`config.mk`:
```
export PLATFORM = ihp-sg13g2
export DESIGN_NAME = reg_read_issue_stage_flat
export DESIGN_NICKNAME = d
export VERILOG_FILES = /design/src/rtl/rr_pkg.sv /design/src/rtl/reg_read_issue_stage_if.sv /design/src/rtl/rr_scoreboard.sv /design/src/rtl/reg_read_issue_stage.sv /design/src/flat_wrapper.sv
export SDC_FILE = /design/constraint.sdc
export NUM_CORES = 1
export LEC_CHECK = 0
export BUFFER_PORTS_ARGS = -buffer_cell sg13g2_buf_2
export CORE_UTILIZATION = 25
export DETAILED_ROUTE_END_ITERATION = 10
export GPL_TIMING_DRIVEN = 0
export PLACE_DENSITY = 0.46
export SLEW_MARGIN = 40
export SYNTH_ARGS = -nofsm -noshare
export SYNTH_HDL_FRONTEND = slang
export SYNTH_SLANG_ARGS = --single-unit
```
`constraint.sdc`:
```
create_clock -name clk -period 1.79 [get_ports clk]
set_clock_uncertainty 0.05 [all_clocks]
set_input_delay 0.2685 -clock clk [delete_from_list [all_inputs] [get_ports clk]]
set_output_delay 0.2685 -clock clk [all_outputs]
set_load 0.03 [all_outputs]
```
`src/rtl/rr_pkg.sv`:
```
// Shared defaults and bundle types for the register-read/issue stage.
// Build with RR_BYPASS_EN defined to enable WB-to-read forwarding.
package rr_pkg;

    localparam int XLEN_DEF     = 32;
    localparam int NREG_DEF     = 8;
    localparam int CTRL_W_DEF   = 7;
    localparam int SRC2_SEL_BIT = 6;

    // Output bundle at the default widths
    typedef struct packed {
        logic [CTRL_W_DEF-1:0]       ctrl;
        logic [XLEN_DEF-1:0]         src1;
        logic [XLEN_DEF-1:0]         src2;
        logic [$clog2(NREG_DEF)-1:0] dst_idx;
        logic                        dst_we;
    } rr_out_t;

endpackage

```
`src/rtl/reg_read_issue_stage_if.sv`:
```
// Decode-in, WB-write and execute-out signals of the register-read stage.
// master = surrounding pipeline, slave = the stage itself.
interface reg_read_issue_stage_if
    import rr_pkg::*;
#(
    parameter int XLEN   = XLEN_DEF,
    parameter int NREG   = NREG_DEF,
    parameter int IDX_W  = $clog2(NREG),
    parameter int CTRL_W = CTRL_W_DEF
);

    logic              in_valid;
    logic              in_ready;
    logic [CTRL_W-1:0] ctrl;
    logic [XLEN-1:0]   imm;
    logic [IDX_W-1:0]  src1_idx;
    logic [IDX_W-1:0]  src2_idx;
    logic [IDX_W-1:0]  dst_idx;
    logic              dst_we;
    logic              wb_we;
    logic [IDX_W-1:0]  wb_idx;
    logic [XLEN-1:0]   wb_data;
    logic              flush;
    logic              out_valid;
    logic              out_ready;
    logic [CTRL_W-1:0] out_ctrl;
    logic [XLEN-1:0]   out_src1;
    logic [XLEN-1:0]   out_src2;
    logic [IDX_W-1:0]  out_dst_idx;
    logic              out_dst_we;

    modport master (
        output in_valid, ctrl, imm, src1_idx, src2_idx,
        output dst_idx, dst_we, wb_we, wb_idx, wb_data,
        output flush, out_ready,
        input  in_ready, out_valid, out_ctrl, out_src1,
        input  out_src2, out_dst_idx, out_dst_we
    );

    modport slave (
        input  in_valid, ctrl, imm, src1_idx, src2_idx,
        input  dst_idx, dst_we, wb_we, wb_idx, wb_data,
        input  flush, out_ready,
        output in_ready, out_valid, out_ctrl, out_src1,
        output out_src2, out_dst_idx, out_dst_we
    );

endinterface

```
`src/rtl/rr_scoreboard.sv`:
```
// Busy-bit scoreboard for outstanding destination writes.
// RR_BYPASS_EN lets a same-cycle WB clear make a source ready.
module rr_scoreboard
    import rr_pkg::*;
#(
    parameter int NREG  = NREG_DEF,
    parameter int IDX_W = $clog2(NREG)
) (
    input  logic             clk,
    input  logic             rst,
    input  logic             set_en,
    input  logic [IDX_W-1:0] set_idx,
    input  logic             clr_en,
    input  logic [IDX_W-1:0] clr_idx,
    input  logic             fclr_en,
    input  logic [IDX_W-1:0] fclr_idx,
    input  logic [IDX_W-1:0] rd1_idx,
    input  logic [IDX_W-1:0] rd2_idx,
    output logic             rd1_rdy,
    output logic             rd2_rdy
);

    logic [NREG-1:0] busy_q;
    logic [NREG-1:0] busy_d;

    // A set in the same cycle as a clear of that index wins
    always_comb begin
        busy_d = busy_q;
        if (clr_en)  busy_d[clr_idx]  = 1'b0;
        if (fclr_en) busy_d[fclr_idx] = 1'b0;
        if (set_en)  busy_d[set_idx]  = 1'b1;
    end

    always_ff @(posedge clk) begin
        if (!rst) busy_q <= '0;
        else      busy_q <= busy_d;
    end

`ifdef RR_BYPASS_EN
    assign rd1_rdy = !busy_q[rd1_idx] || (clr_en && clr_idx == rd1_idx);
    assign rd2_rdy = !busy_q[rd2_idx] || (clr_en && clr_idx == rd2_idx);
`else
    assign rd1_rdy = !busy_q[rd1_idx];
    assign rd2_rdy = !busy_q[rd2_idx];
`endif

endmodule

```
`src/rtl/reg_read_issue_stage.sv`:
```
// Register read + issue: NREG x XLEN regfile, RAW stall, registered output.
// Define RR_BYPASS_EN for WB-to-read forwarding.
module reg_read_issue_stage
    import rr_pkg::*;
#(
    parameter int XLEN         = XLEN_DEF,
    parameter int NREG         = NREG_DEF,
    parameter int IDX_W        = $clog2(NREG),
    parameter int CTRL_W       = CTRL_W_DEF,
    parameter int SRC2_SEL_BIT = rr_pkg::SRC2_SEL_BIT
) (
    input logic clk,
    input logic rst,
    reg_read_issue_stage_if.slave io
);

    typedef struct packed {
        logic [CTRL_W-1:0] ctrl;
        logic [XLEN-1:0]   src1;
        logic [XLEN-1:0]   src2;
        logic [IDX_W-1:0]  dst_idx;
        logic              dst_we;
    } out_t;

    logic [XLEN-1:0] rf_q [NREG];
    logic [XLEN-1:0] rf_d [NREG];

    out_t out_q;
    out_t out_d;
    logic out_valid_q;
    logic out_valid_d;

    logic [XLEN-1:0] src1_val;
    logic [XLEN-1:0] src2_val;
    logic [XLEN-1:0] src2_op;
    logic            src2_imm;
    logic            rd1_rdy;
    logic            rd2_rdy;
    logic            hazard;
    logic            in_ready;
    logic            accept;

    always_comb begin
        rf_d = rf_q;
        if (io.wb_we) rf_d[io.wb_idx] = io.wb_data;
    end

    always_ff @(posedge clk) begin
        if (!rst) rf_q <= '{default: '0};
        else      rf_q <= rf_d;
    end

`ifdef RR_BYPASS_EN
    assign src1_val = (io.wb_we && io.wb_idx == io.src1_idx)
                    ? io.wb_data : rf_q[io.src1_idx];
    assign src2_val = (io.wb_we && io.wb_idx == io.src2_idx)
                    ? io.wb_data : rf_q[io.src2_idx];
`else
    assign src1_val = rf_q[io.src1_idx];
    assign src2_val = rf_q[io.src2_idx];
`endif

    assign src2_imm = io.ctrl[SRC2_SEL_BIT];
    assign src2_op  = src2_imm ? io.imm : src2_val;

    rr_scoreboard #(
        .NREG  (NREG),
        .IDX_W (IDX_W)
    ) u_sb (
        .clk      (clk),
        .rst      (rst),
        .set_en   (accept && io.dst_we),
        .set_idx  (io.dst_idx),
        .clr_en   (io.wb_we),
        .clr_idx  (io.wb_idx),
        .fclr_en  (io.flush && out_valid_q && out_q.dst_we),
        .fclr_idx (out_q.dst_idx),
        .rd1_idx  (io.src1_idx),
        .rd2_idx  (io.src2_idx),
        .rd1_rdy  (rd1_rdy),
        .rd2_rdy  (rd2_rdy)
    );

    // src2 readiness is irrelevant when the immediate is selected
    assign hazard   = !rd1_rdy || (!src2_imm && !rd2_rdy);
    assign in_ready = rst && !io.flush && !hazard
                   && (!out_valid_q || io.out_ready);
    assign accept   = io.in_valid && in_ready;

    always_comb begin
        out_d       = out_q;
        out_valid_d = out_valid_q;
        if (accept) begin
            out_d.ctrl    = io.ctrl;
            out_d.src1    = src1_val;
            out_d.src2    = src2_op;
            out_d.dst_idx = io.dst_idx;
            out_d.dst_we  = io.dst_we;
            out_valid_d   = 1'b1;
        end else if (io.flush || io.out_ready) begin
            out_valid_d = 1'b0;
        end
    end

    always_ff @(posedge clk) begin
        if (!rst) begin
            out_q       <= '0;
            out_valid_q <= 1'b0;
        end else begin
            out_q       <= out_d;
            out_valid_q <= out_valid_d;
        end
    end

    assign io.in_ready    = in_ready;
    assign io.out_valid   = out_valid_q;
    assign io.out_ctrl    = out_q.ctrl;
    assign io.out_src1    = out_q.src1;
    assign io.out_src2    = out_q.src2;
    assign io.out_dst_idx = out_q.dst_idx;
    assign io.out_dst_we  = out_q.dst_we;

endmodule

```
`src/flat_wrapper.sv`:
```
// flat-port wrapper written by rule: the top's interface ports become plain ports
module reg_read_issue_stage_flat import rr_pkg::*;
#(
    parameter int XLEN         = XLEN_DEF,
    parameter int NREG         = NREG_DEF,
    parameter int IDX_W        = $clog2(NREG),
    parameter int CTRL_W       = CTRL_W_DEF,
    parameter int SRC2_SEL_BIT = rr_pkg::SRC2_SEL_BIT
)
  (clk, rst, io_in_valid, io_ctrl, io_imm, io_src1_idx, io_src2_idx, io_dst_idx, io_dst_we, io_wb_we, io_wb_idx, io_wb_data, io_flush, io_out_ready, io_in_ready, io_out_valid, io_out_ctrl, io_out_src1, io_out_src2, io_out_dst_idx, io_out_dst_we);
  reg_read_issue_stage_if #(.XLEN(XLEN), .NREG(NREG), .IDX_W(IDX_W), .CTRL_W(CTRL_W)) io_i ();
  input logic clk;
  input logic rst;
  input wire logic [$bits(io_i.in_valid)-1:0] io_in_valid;
  input wire logic [$bits(io_i.ctrl)-1:0] io_ctrl;
  input wire logic [$bits(io_i.imm)-1:0] io_imm;
  input wire logic [$bits(io_i.src1_idx)-1:0] io_src1_idx;
  input wire logic [$bits(io_i.src2_idx)-1:0] io_src2_idx;
  input wire logic [$bits(io_i.dst_idx)-1:0] io_dst_idx;
  input wire logic [$bits(io_i.dst_we)-1:0] io_dst_we;
  input wire logic [$bits(io_i.wb_we)-1:0] io_wb_we;
  input wire logic [$bits(io_i.wb_idx)-1:0] io_wb_idx;
  input wire logic [$bits(io_i.wb_data)-1:0] io_wb_data;
  input wire logic [$bits(io_i.flush)-1:0] io_flush;
  input wire logic [$bits(io_i.out_ready)-1:0] io_out_ready;
  output wire logic [$bits(io_i.in_ready)-1:0] io_in_ready;
  output wire logic [$bits(io_i.out_valid)-1:0] io_out_valid;
  output wire logic [$bits(io_i.out_ctrl)-1:0] io_out_ctrl;
  output wire logic [$bits(io_i.out_src1)-1:0] io_out_src1;
  output wire logic [$bits(io_i.out_src2)-1:0] io_out_src2;
  output wire logic [$bits(io_i.out_dst_idx)-1:0] io_out_dst_idx;
  output wire logic [$bits(io_i.out_dst_we)-1:0] io_out_dst_we;
  assign io_i.in_valid = io_in_valid;
  assign io_i.ctrl = io_ctrl;
  assign io_i.imm = io_imm;
  assign io_i.src1_idx = io_src1_idx;
  assign io_i.src2_idx = io_src2_idx;
  assign io_i.dst_idx = io_dst_idx;
  assign io_i.dst_we = io_dst_we;
  assign io_i.wb_we = io_wb_we;
  assign io_i.wb_idx = io_wb_idx;
  assign io_i.wb_data = io_wb_data;
  assign io_i.flush = io_flush;
  assign io_i.out_ready = io_out_ready;
  assign io_in_ready = io_i.in_ready;
  assign io_out_valid = io_i.out_valid;
  assign io_out_ctrl = io_i.out_ctrl;
  assign io_out_src1 = io_i.out_src1;
  assign io_out_src2 = io_i.out_src2;
  assign io_out_dst_idx = io_i.out_dst_idx;
  assign io_out_dst_we = io_i.out_dst_we;
  reg_read_issue_stage #(.XLEN(XLEN), .NREG(NREG), .IDX_W(IDX_W), .CTRL_W(CTRL_W), .SRC2_SEL_BIT(SRC2_SEL_BIT)) u_core (.clk(clk), .rst(rst), .io(io_i));
endmodule
```
# Yosys cells after proc, flatten, opt, wreduce, memory -nomap -nowiden
# Cells that the tools add are included.
# W data, S select, Z words.
# word_totals
in_bits	90
ff_bits	340
out_inout_bits	77
wordCells	80
# classes
mux	25
magnitude_cmp	12
reduce_logical	20
bitwise_logic	8
# op_table
operator	n
$bwmux W256	1
$bmux W32 S3	2
$mux W32	6
$demux W32 S3	1
$mux W8	3
$lt A3 B4 Y1 const B	5
$and A8 B8 Y8	2
$not A8 Y8	2
$ge A4 B4 Y1 const B	3
$logic_and A1 B1 Y1	12
$not A3 Y4	3
$demux W1 S3	3
$ge A3 B1 Y1 const B	3
$or A8 B8 Y8	1
$mux W1	7
$bmux W1 S3	2
$logic_not A1 Y1	4
$lt A4 B1 Y1 const B	1
$logic_or A1 B1 Y1	3
$reduce_bool A2 Y1	1

# Logic depth before layout (Yosys ltp)
# Gate-level depths: netlist (run 1).
# logic_depth
word_depth	11
ltp_mapped	10
depth_no_buf	5

# Modules after synthesis
# From an unflattened synthesis (run 1), not the netlist that was laid out.
# hier_totals
cells_unflattened	1550
hier_area_um2	34769.3
# modules_own_cells
module	cells_each	n_inst	area_per_inst_um2	seq_area_each_um2
reg_read_issue_stage	1485	1	33673.4	16264.3
rr_scoreboard	65	1	1095.9	391.9

# Worst setup path after synthesis (run 1)
# OpenSTA, ideal clock, no wires.
# synth_path
path_kind	input -> register
start	input port io_src2_idx[2]
end	register u_core.out_q, in the netlist u_core.io.out_src1[0]
slack_ns	0.332
required_time_ns	1.618
n_path_buf	5
setup_ns	0.122
t_arrival_ns	1.286
path_stages	10
cell_sequence	buf_2 -> mux4_1 -> nor2b_1 -> or4_1 -> buf_1 -> nand3_1 -> buf_4 -> buf_16 -> buf_16 -> mux2_1
# synth_via
elab_chain_cells	8
# synth_lines
item	line_no	text
from (decl)	flat_wrapper.sv:18	input wire logic [$bits(io_i.src2_idx)-1:0] io_src2_idx;
$bmux W1 S3	rr_scoreboard.sv:44	assign rd2_rdy = !busy_q[rd2_idx];
$mux W1 (implied by the code)	rr_scoreboard.sv:44	
$logic_and A1 B1 Y1	reg_read_issue_stage.sv:85	assign hazard = !rd1_rdy || (!src2_imm && !rd2_rdy);
$logic_or A1 B1 Y1	reg_read_issue_stage.sv:85	
$logic_not A1 Y1	reg_read_issue_stage.sv:86	assign in_ready = rst && !io.flush && !hazard
$logic_and A1 B1 Y1	reg_read_issue_stage.sv:86	
$logic_and A1 B1 Y1	reg_read_issue_stage.sv:87	&& (!out_valid_q || io.out_ready);
$logic_and A1 B1 Y1	reg_read_issue_stage.sv:88	assign accept = io.in_valid && in_ready;
to (signal assigned)	reg_read_issue_stage.sv:110	out_q <= out_d;
to (decl)	reg_read_issue_stage.sv:28	out_t out_q;
# Every way passes these cells. The select of a mux whose other input is x is not followed.
# A chain may end at the register's enable or synchronous reset.

# Final worst setup path (run 1)
# layout_path
start	input port io_src2_idx[1]
end	register u_core.out_q, in the netlist u_core.io.out_src2[31]
# layout_via
elab_chain_cells	8
elab_cells_between_ends	13
classes_between	mux: 6; bitwise: 1; reduce/logical: 6
# layout_lines
item	line_no
$bmux W1 S3	rr_scoreboard.sv:44
$mux W1 (implied by the code)	rr_scoreboard.sv:44
$logic_and A1 B1 Y1	reg_read_issue_stage.sv:85
$logic_or A1 B1 Y1	reg_read_issue_stage.sv:85
$logic_not A1 Y1	reg_read_issue_stage.sv:86
$logic_and A1 B1 Y1	reg_read_issue_stage.sv:86
$logic_and A1 B1 Y1	reg_read_issue_stage.sv:87
$logic_and A1 B1 Y1	reg_read_issue_stage.sv:88
# Parallel ways exist; a longest one is shown, timed or not. The select of a mux whose other input is x is not followed.

==> impl_metrics.tcl, run 1 <==
set metrics [dict create \
    core_mm2 0.138 \
    antenna_left 0 \
    clk_pin_slew_worst_paths_ns 0.02 \
    slew_headroom_pct 75.4 \
    syn2layout_area_growth_pct 20.9 \
    seq_area_frac_synth_pct 48.2 \
    numCtsBuffers 52 \
    wl_mm 101 \
    setup_viol 0 \
    status "finished with violations" \
    synth_comb_area_leader "multiplexers" \
    synth_mux_area_share_pct 33.7 \
    route.detailed.drc 0 \
    finalNetCount 2265 \
    synth_compound_area_share_pct 1.26 \
    worstRegToRegCells 10 \
    ys_warn_count 1 \
    clock_latency_ns 0.29 \
    rows 98 \
    drive_above_1_share_pct 13.2 \
    die_area_mm2 0.166 \
    dpl.hpwl_mm 78.9 \
    tap-cell-count 0 \
    first_global_vias 14600 \
    worst_ep_arrival_time_ns 1.85 \
    synthCells 1542 \
    vdd_drop_max_v 0.00762 \
    final_cell_mix "mux2_1 (369), tiehi (340), dfrbpq_1 (338), and2_1 (331), buf_2 (205)" \
    die_w_um 407 \
    drv_fanout 1 \
    antenna_found_initial 2 \
    rsz0062_at_grt "false" \
    viasPerCell 6.15 \
    pin_count 167 \
    postPlaceCellArea_mm2 0.0390 \
    synth.avg_cell_area_um2 22.4 \
    crit_type "primary input to register" \
    cap_violations 0 \
    globalplace.congestion 0.481 \
    fp.dieH_um 407 \
    finalNonFillerCells 2180 \
    finalCriticalPeriod_ns 1.73 \
    fin_area_mm2 0.0418 \
    grt_pass1_wl_mm 139 \
    crit_path_end_kind "register" \
    fmax_mhz 578 \
    first_pass_iters 4 \
    violations "max-fanout violations" \
    period_share_pct 96.6 \
    synthXorXnorAreaFrac_pct 0 \
    holdWs_ns 0.122 \
    dpl.cell_count 2119 \
    fin_tns_setup_ns 0 \
    root_buffer "buf_16" \
    vias 13400 \
    cp-start-kind "primary input" \
    pre_cts_ws_ns -0.968 \
    crit_end "u_core.io.out_src2[31]" \
    p_leak_nw 6220 \
    r2r_end "u_core.io.out_src1[17]" \
    r2r-start "u_core.u_sb.busy_q[1]" \
    globalRouteOverflowTotal 0 \
    io_buffers 124 \
    grt_util_all_layers_pct 7.88 \
    timing.final.ws_setup_ns 0.0607 \
    cts_tree "done" \
    hold_path.class "primary input to register" \
    drt_first_iter_violations 647 \
    clockBufferDepth 3 \
    required_ns 1.91 \
    tightest_slew_ns 0.616 \
    startpoint "io_src2_idx[1]" \
    synth_seq_cells 340 \
    start_util_pct 25.1 \
    syn_area_mm2 0.0346 \
    synthSimpleGateAreaFrac_pct 12.3 \
    cp_max_fo 8 \
    routedWlPerCell_um 46.4 \
    yosysUniqueCellTypes 27 \
    grt_max_degree 9 \
    layout_commonest_cell "mux2_1" \
    cellPowerDensity_mw_per_mm2 462 \
    htreeDepth 3 \
    finalHoldViolations 0 \
    drv_slew 0 \
    clkSinkCount 340 \
    reg2reg_slack_ns 0.08 \
]
[worst max-delay path, cell delays in order]
cell and delay [ns]:
buf_2 0.11, buf_4 0.13, buf_2 0.19, buf_2 0.18, buf_2 0.26, mux4_1 0.23
nor2_1 0.04, nor3_1 0.25, mux2_1 0.17
[Yosys cell counts]
cell / instances / area [um2]
nand3b_1: 3 / 38.1
nor3_2: 1 / 16.3
buf_16: 5 / 227
and2_1: 332 / 3010
nand2b_1: 5 / 45.4
nor3_1: 34 / 308
a21o_1: 5 / 63.5
nor2_1: 72 / 523
inv_2: 1 / 7.26
tiehi: 1 / 7.26
o21ai_1: 37 / 336
buf_1: 119 / 864
inv_1: 4 / 21.8
or2_1: 1 / 9.07
buf_8: 1 / 23.6
nor2b_1: 9 / 81.6
nand2_1: 6 / 43.5
buf_2: 40 / 363
mux2_1: 369 / 6700
and3_2: 1 / 12.7
a21oi_1: 4 / 36.3
mux4_1: 130 / 4950
nand3_1: 9 / 81.6
buf_4: 6 / 87.1
or4_1: 1 / 14.5
nand4_1: 6 / 65.3
dfrbpq_1: 340 / 16700
[cell type report]
type | instances | area (um2)
fill | 8958 | 95800
sequential | 340 | 16700
multi-input combinational | 1025 | 16300
clock buffer | 57 | 2590
tie | 340 | 2470
timing repair buffer | 241 | 2140
buffer | 170 | 1570
inverter | 5 | 29.0
clock inverter | 1 | 10.9
antenna | 1 | 5.44
[how the worst min path moves through the flow]
| stage | startpoint | to | slack [ns] | depth (start not counted) |
|---|---|---|---|---|
| after floorplan | u_core.u_sb.busy_q[4] | u_core.u_sb.busy_q[4] | 0.23 | 2 |
| after global placement | u_core.u_sb.busy_q[7] | u_core.u_sb.busy_q[7] | 0.26 | 2 |
| after detailed placement | u_core.u_sb.busy_q[7] | u_core.u_sb.busy_q[7] | 0.25 | 2 |
| after CTS | io_ctrl[3] | u_core.io.out_ctrl[3] | 0.07 | 2 |
| after global routing | io_ctrl[0] | u_core.io.out_ctrl[0] | 0.06 | 2 |
| final | io_ctrl[3] | u_core.io.out_ctrl[3] | 0.12 | 2 |
[metrics by stage]
step,util (%),power [W]
final,30.4,0.0193
after global routing,30.4,0.0198
after CTS,30.3,0.0194
after detailed placement,28.3,0.0123
after global placement,27.7,0.0122
after floorplan,-,0.0117
[where the power goes]
group	internal, W	switching [W]
logic	0.000782	0.000833
clock network	0.00463	0.00250
registers	0.0105	0.0000777
total	0.0159	0.00341
[registers in the layout, summed over array words and instances (netlist names)]
register               cells
u_core.io.out_ctrl         7
u_core.io.out_src2        32
u_core.io.out_dst_idx      3
u_core.io.out_src1        32
u_core.io.out_valid        1
u_core.rf_q              256
u_core.u_sb.busy_q         8
u_core.io.out_dst_we       1
[cells by family after synthesis]
kind of cell | count (synthesis)
simple gates | 480
compound gates | 46
other cells | 1
flops | 340
buf+inv | 176
mux | 499
[metal layers]
metal | routed length [um] | GRT usage (%)
Metal4 | 1830 | 0.192
Metal2 | 51400 | 18.3
Metal3 | 47800 | 13.5
Metal5 | 163 | 0
[timing repair]
action | CTS | global route
resized for setup | 32 | 30
hold buffers | 0 | 0
setup endpoints to repair | 207 | 131
setup buffers | 0 | 3
pin swaps | 2 | 1
Power figures use the tool's default switching activity.
==> inputs of run 2 (changes only) <==
clock period = 2.01 ns   (was 1.79 ns; I/O delays follow)
==> impl_metrics.tcl, run 2 (synthesized netlist as in run 1, its figures left out) <==
set metrics [dict create \
    antenna_found_initial 2 \
    vdd_drop_max_v 0.00681 \
    layout_commonest_cell "mux2_1" \
    worst_ep_arrival_time_ns 2.06 \
    reg2reg_slack_ns 0.15 \
    cp-start-kind "primary input" \
    worstPathCellList "buf_8 -> buf_4 -> mux2_1 -> mux4_1 -> nor3_2 -> nand3_1 -> buf_4 -> buf_16 -> buf_4 -> buf_16 -> buf_2 -> mux2_1" \
    finalHoldViolations 0 \
    path_buf_inv 7 \
    hold_path.class "primary input to register" \
    route.detailed.drc 0 \
    die_w_um 407 \
    holdWs_ns 0.151 \
    rsz0062_at_grt "false" \
    fmax_mhz 516 \
    p_leak_nw 6230 \
    regMostFlops "u_core.rf_q" \
    clock_latency_ns 0.29 \
    slowest_stage "mux4_1" \
    cp_max_fo 8 \
    top_layer "Metal5" \
    required_ns 2.13 \
    io_buffers 124 \
    n_fill_cell 8968 \
    first_pass_iters 5 \
    viasPerCell 6.14 \
    wl_metal3_mm 47.9 \
    clockBufferDepth 3 \
    drv_fanout 0 \
    slew_headroom_pct 75.5 \
    rows 98 \
    routedWlPerCell_um 46.5 \
    fp.dieH_um 407 \
    diodes 0 \
    pin_count 167 \
    globalRouteOverflowTotal 0 \
    tightest_slew_ns 0.615 \
    vias 13400 \
    first_global_vias 14600 \
    final_cell_mix "mux2_1 (369), dfrbpq_1 (340), tiehi (340), and2_1 (332), buf_1 (219)" \
    grt_util_all_layers_pct 7.88 \
    crit_type "primary input to register" \
    drive_above_1_share_pct 11.6 \
    tap-cell-count 0 \
    setup_viol 0 \
    finalCriticalPeriod_ns 1.94 \
    globalplace.congestion 0.481 \
    cap_violations 0 \
    root_buffer "buf_16" \
    core_mm2 0.138 \
    drv_slew 0 \
    numCtsBuffers 52 \
    crit_path_end_kind "register" \
    crit_family "buffers and inverters" \
    drt_first_iter_violations 659 \
    period_share_pct 96.5 \
    clk_pin_slew_worst_paths_ns 0.02 \
    largest_reg_flops 256 \
    p_total_w 0.0172 \
    wl_mm 101 \
    dpl.hpwl_mm 78.9 \
    grt_pass1_wl_mm 139 \
    finalNetCount 2264 \
    status "finished, final reports clean" \
    wl_metal2_mm 51.3 \
    antenna_left 0 \
    die_area_mm2 0.166 \
    cellPowerDensity_mw_per_mm2 413 \
    clkSinkCount 340 \
    htreeDepth 3 \
    syn2layout_area_growth_pct 20.4 \
    wl_metal4_mm 1.97 \
    worst_path_largest_cell_delay_ns 0.23 \
    cts_tree "done" \
    start_util_pct 25.1 \
    critPathMostFrequentCell "buf_4" \
    dpl.cell_count 2119 \
    grt_max_degree 9 \
    finalNonFillerCells 2178 \
]
-- run 2: metrics by stage --
| stage | cell area (um2) | util, % | setup TNS, ns | setup slack [ns] |
|---|---|---|---|---|
| 2_1_floorplan | 37100 | - | 0 | 0.519 |
| 3_3_place_gp | 38200 | 27.7 | 0 | 0.0799 |
| 3_5_place_dp | 39000 | 28.3 | -61.27 | -0.781 |
| 4_1_cts | 41600 | 30.2 | 0 | 0.0150 |
| 5_1_grt | 41700 | 30.3 | 0 | 0.00122 |
| 6_report | 41700 | 30.3 | 0 | 0.0703 |
-- run 2: power by group --
| group | internal [W] | switching [W] |
|---|---|---|
| Sequential | 0.00935 | 0.0000691 |
| Clock | 0.00413 | 0.00224 |
| Combinational | 0.000687 | 0.000740 |
-- run 2: layer usage --
layer | up-vias | GRT usage, %
Metal1 | 6795 | -
Metal2 | 6392 | 18.3
Metal3 | 177 | 13.5
Metal4 | 4 | 0.192
Metal5 | - | 0
-- run 2: worst paths after layout --
check / from / to / depth (start not counted)
worst max-delay path: io_src1_idx[1] / u_core.io.out_src1[17] / 12
worst min-delay path: io_ctrl[3] / u_core.io.out_ctrl[3] / 2
worst max register to register: u_core.u_sb.busy_q[5] / u_core.io.out_src1[17] / 10
worst min register to register: u_core.u_sb.busy_q[7] / u_core.u_sb.busy_q[7] / 2
-- run 2: final cells by class --
cell class / instances / area (um2) / area share, %
buffer: 171 / 1560 / 3.75
clock buffer: 57 / 2590 / 6.21
clock inverter: 1 / 10.9 / 0.0261
inverter: 5 / 29.0 / 0.0697
multi-input combinational: 1025 / 16300 / 39.2
sequential: 340 / 16700 / 40.0
tie: 340 / 2470 / 5.92
timing repair buffer: 239 / 2000 / 4.81
-- run 2: timing repair --
item / CTS / global route
resized for setup: 13 / 5
endpoints found under the setup margin: 45 / 37
pin swaps: 0 / 1
hold buffers: 0 / 0
hold endpoints to repair: 0 / 0
setup buffers: 0 / 1
==> inputs of run 3 (changes only) <==
clock period = 2.17 ns   (was 2.01 ns; I/O delays follow)
==> impl_metrics.tcl, run 3 (synthesized netlist as in run 1, its figures left out) <==
set metrics [dict create \
    syn2layout_area_growth_pct 20.3 \
    path_buf_inv 5 \
    tap-cell-count 0 \
    switching_share_pct 17.7 \
    drt_first_iter_violations 653 \
    root_buffer "buf_16" \
    ctsHoldBuffers 0 \
    dpl.hpwl_mm 78.9 \
    critPathMostFrequentCell "buf_1" \
    tightest_slew_ns 0.603 \
    clkSinkCount 340 \
    rows 98 \
    cellPowerDensity_mw_per_mm2 383 \
    vdd_drop_max_v 0.00631 \
    worst_ep_arrival_time_ns 2.24 \
    route.detailed.drc 0 \
    fmax_mhz 471 \
    worstPathCellList "buf_1 -> buf_2 -> buf_1 -> buf_2 -> buf_1 -> mux4_1 -> mux2_1 -> mux2_1" \
    first_pass_iters 4 \
    routedWlPerCell_um 46.4 \
    slew_headroom_pct 75.9 \
    htreeDepth 3 \
    pwr-share-seq_pct 54.7 \
    layout_commonest_cell "mux2_1" \
    p_total_w 0.0160 \
    cts_tree "done" \
    finalNetCount 2263 \
    start_util_pct 25.1 \
    violations "max-fanout violations" \
    wl_mm 101 \
    clock_latency_ns 0.29 \
    drive_above_1_share_pct 11.3 \
    globalRouteOverflowTotal 0 \
    power_frac_clock_pct 37.0 \
    combinationalPowerShare_pct 8.3 \
    die_w_um 407 \
    holdWs_ns 0.175 \
    fp.dieH_um 407 \
    grt_max_degree 9 \
    antenna_left 0 \
    clockBufferDepth 3 \
    crit_type "primary input to register" \
    grt_util_all_layers_pct 7.88 \
    crit_family "buffers and inverters" \
    cp_max_fo 8 \
    numCtsBuffers 52 \
    cts_setup_buffers 0 \
    viasPerCell 6.15 \
    regMostFlops "u_core.rf_q" \
    die_area_mm2 0.166 \
    pin_count 167 \
    grt_pass1_wl_mm 139 \
    period_share_pct 97.9 \
    final_cell_mix "mux2_1 (369), dfrbpq_1 (340), tiehi (340), and2_1 (332), buf_1 (225)" \
    postPlaceCellArea_mm2 0.0390 \
    drv_fanout 1 \
    core_mm2 0.138 \
    setup_viol 0 \
    p_int_w 0.0131 \
    antenna_found_initial 2 \
    slowest_stage "buf_1" \
    vias 13400 \
    post-route-util_pct 30.2 \
    globalplace.congestion 0.481 \
    first_global_vias 14600 \
    rsz0062_at_grt "false" \
    fin_tns_setup_ns 0 \
    finalHoldViolations 0 \
    status "finished with violations" \
    crit_path_end_kind "register" \
    fin_area_mm2 0.0416 \
    required_ns 2.29 \
    hold_path.class "primary input to register" \
    drv_slew 0 \
    p_leak_nw 6230 \
    cp-start-kind "primary input" \
    largest_reg_flops 256 \
    reg2reg_slack_ns 0.24 \
    cap_violations 0 \
    worst_path_largest_cell_delay_ns 0.45 \
    finalCriticalPeriod_ns 2.12 \
    clk_pin_slew_worst_paths_ns 0.03 \
    io_buffers 124 \
    p_switching_w 0.00283 \
]
==> run 3: metrics by stage <==
| stage | setup slack (ns) | std cells |
|---|---|---|
| final | 0.0451 | 2178 |
| after global routing | 0.00397 | 2177 |
| after CTS | 0.00323 | 2177 |
| after detailed placement | -0.645 | 2119 |
| after global placement | 0.216 | 2005 |
| after floorplan | 0.655 | 1881 |
==> run 3: power by group through the flow <==
stage / Combinational [W] / Clock, W / Sequential, W
3_3_place_gp: 0.00126 / 0 / 0.00880
6_report: 0.00132 / 0.00591 / 0.00873
2_1_floorplan: 0.000854 / 0 / 0.00880
5_1_grt: 0.00143 / 0.00618 / 0.00874
3_5_place_dp: 0.00133 / 0 / 0.00880
4_1_cts: 0.00133 / 0.00595 / 0.00873
==> run 3: final timing paths <==
check,start,cells after the start,end
setup reg to reg,u_core.u_sb.busy_q[5],10,u_core.io.out_src1[17]
setup / recovery,io_src1_idx[0],8,u_core.io.out_src1[9]
hold reg to reg,u_core.u_sb.busy_q[7],2,u_core.u_sb.busy_q[7]
hold / removal,io_ctrl[3],2,u_core.io.out_ctrl[3]
==> run 3: repair_timing <==
action	CTS	global route
cloned	0	0
setup endpoints to repair	17	12
resized for setup	4	4
endpoints found under the hold margin	0	0
==> run 3: cell type report <==
class                      instances  area, um2
antenna                            1       5.44
fill                            8969      96000
timing repair buffer             238       1970
tie                              340       2470
inverter                           5       29.0
buffer                           171       1560
clock inverter                     1       10.9
multi-input combinational       1025      16300
sequential                       340      16700
clock buffer                      57       2590
==> run 3: metal layers <==
metal   part of all wire [%]  wire (um)  track usage, %
Metal5                 0.028         28               0
Metal2                    51      51100            18.2
Metal4                   2.1       2080           0.192
Metal3                    47      47900            13.5
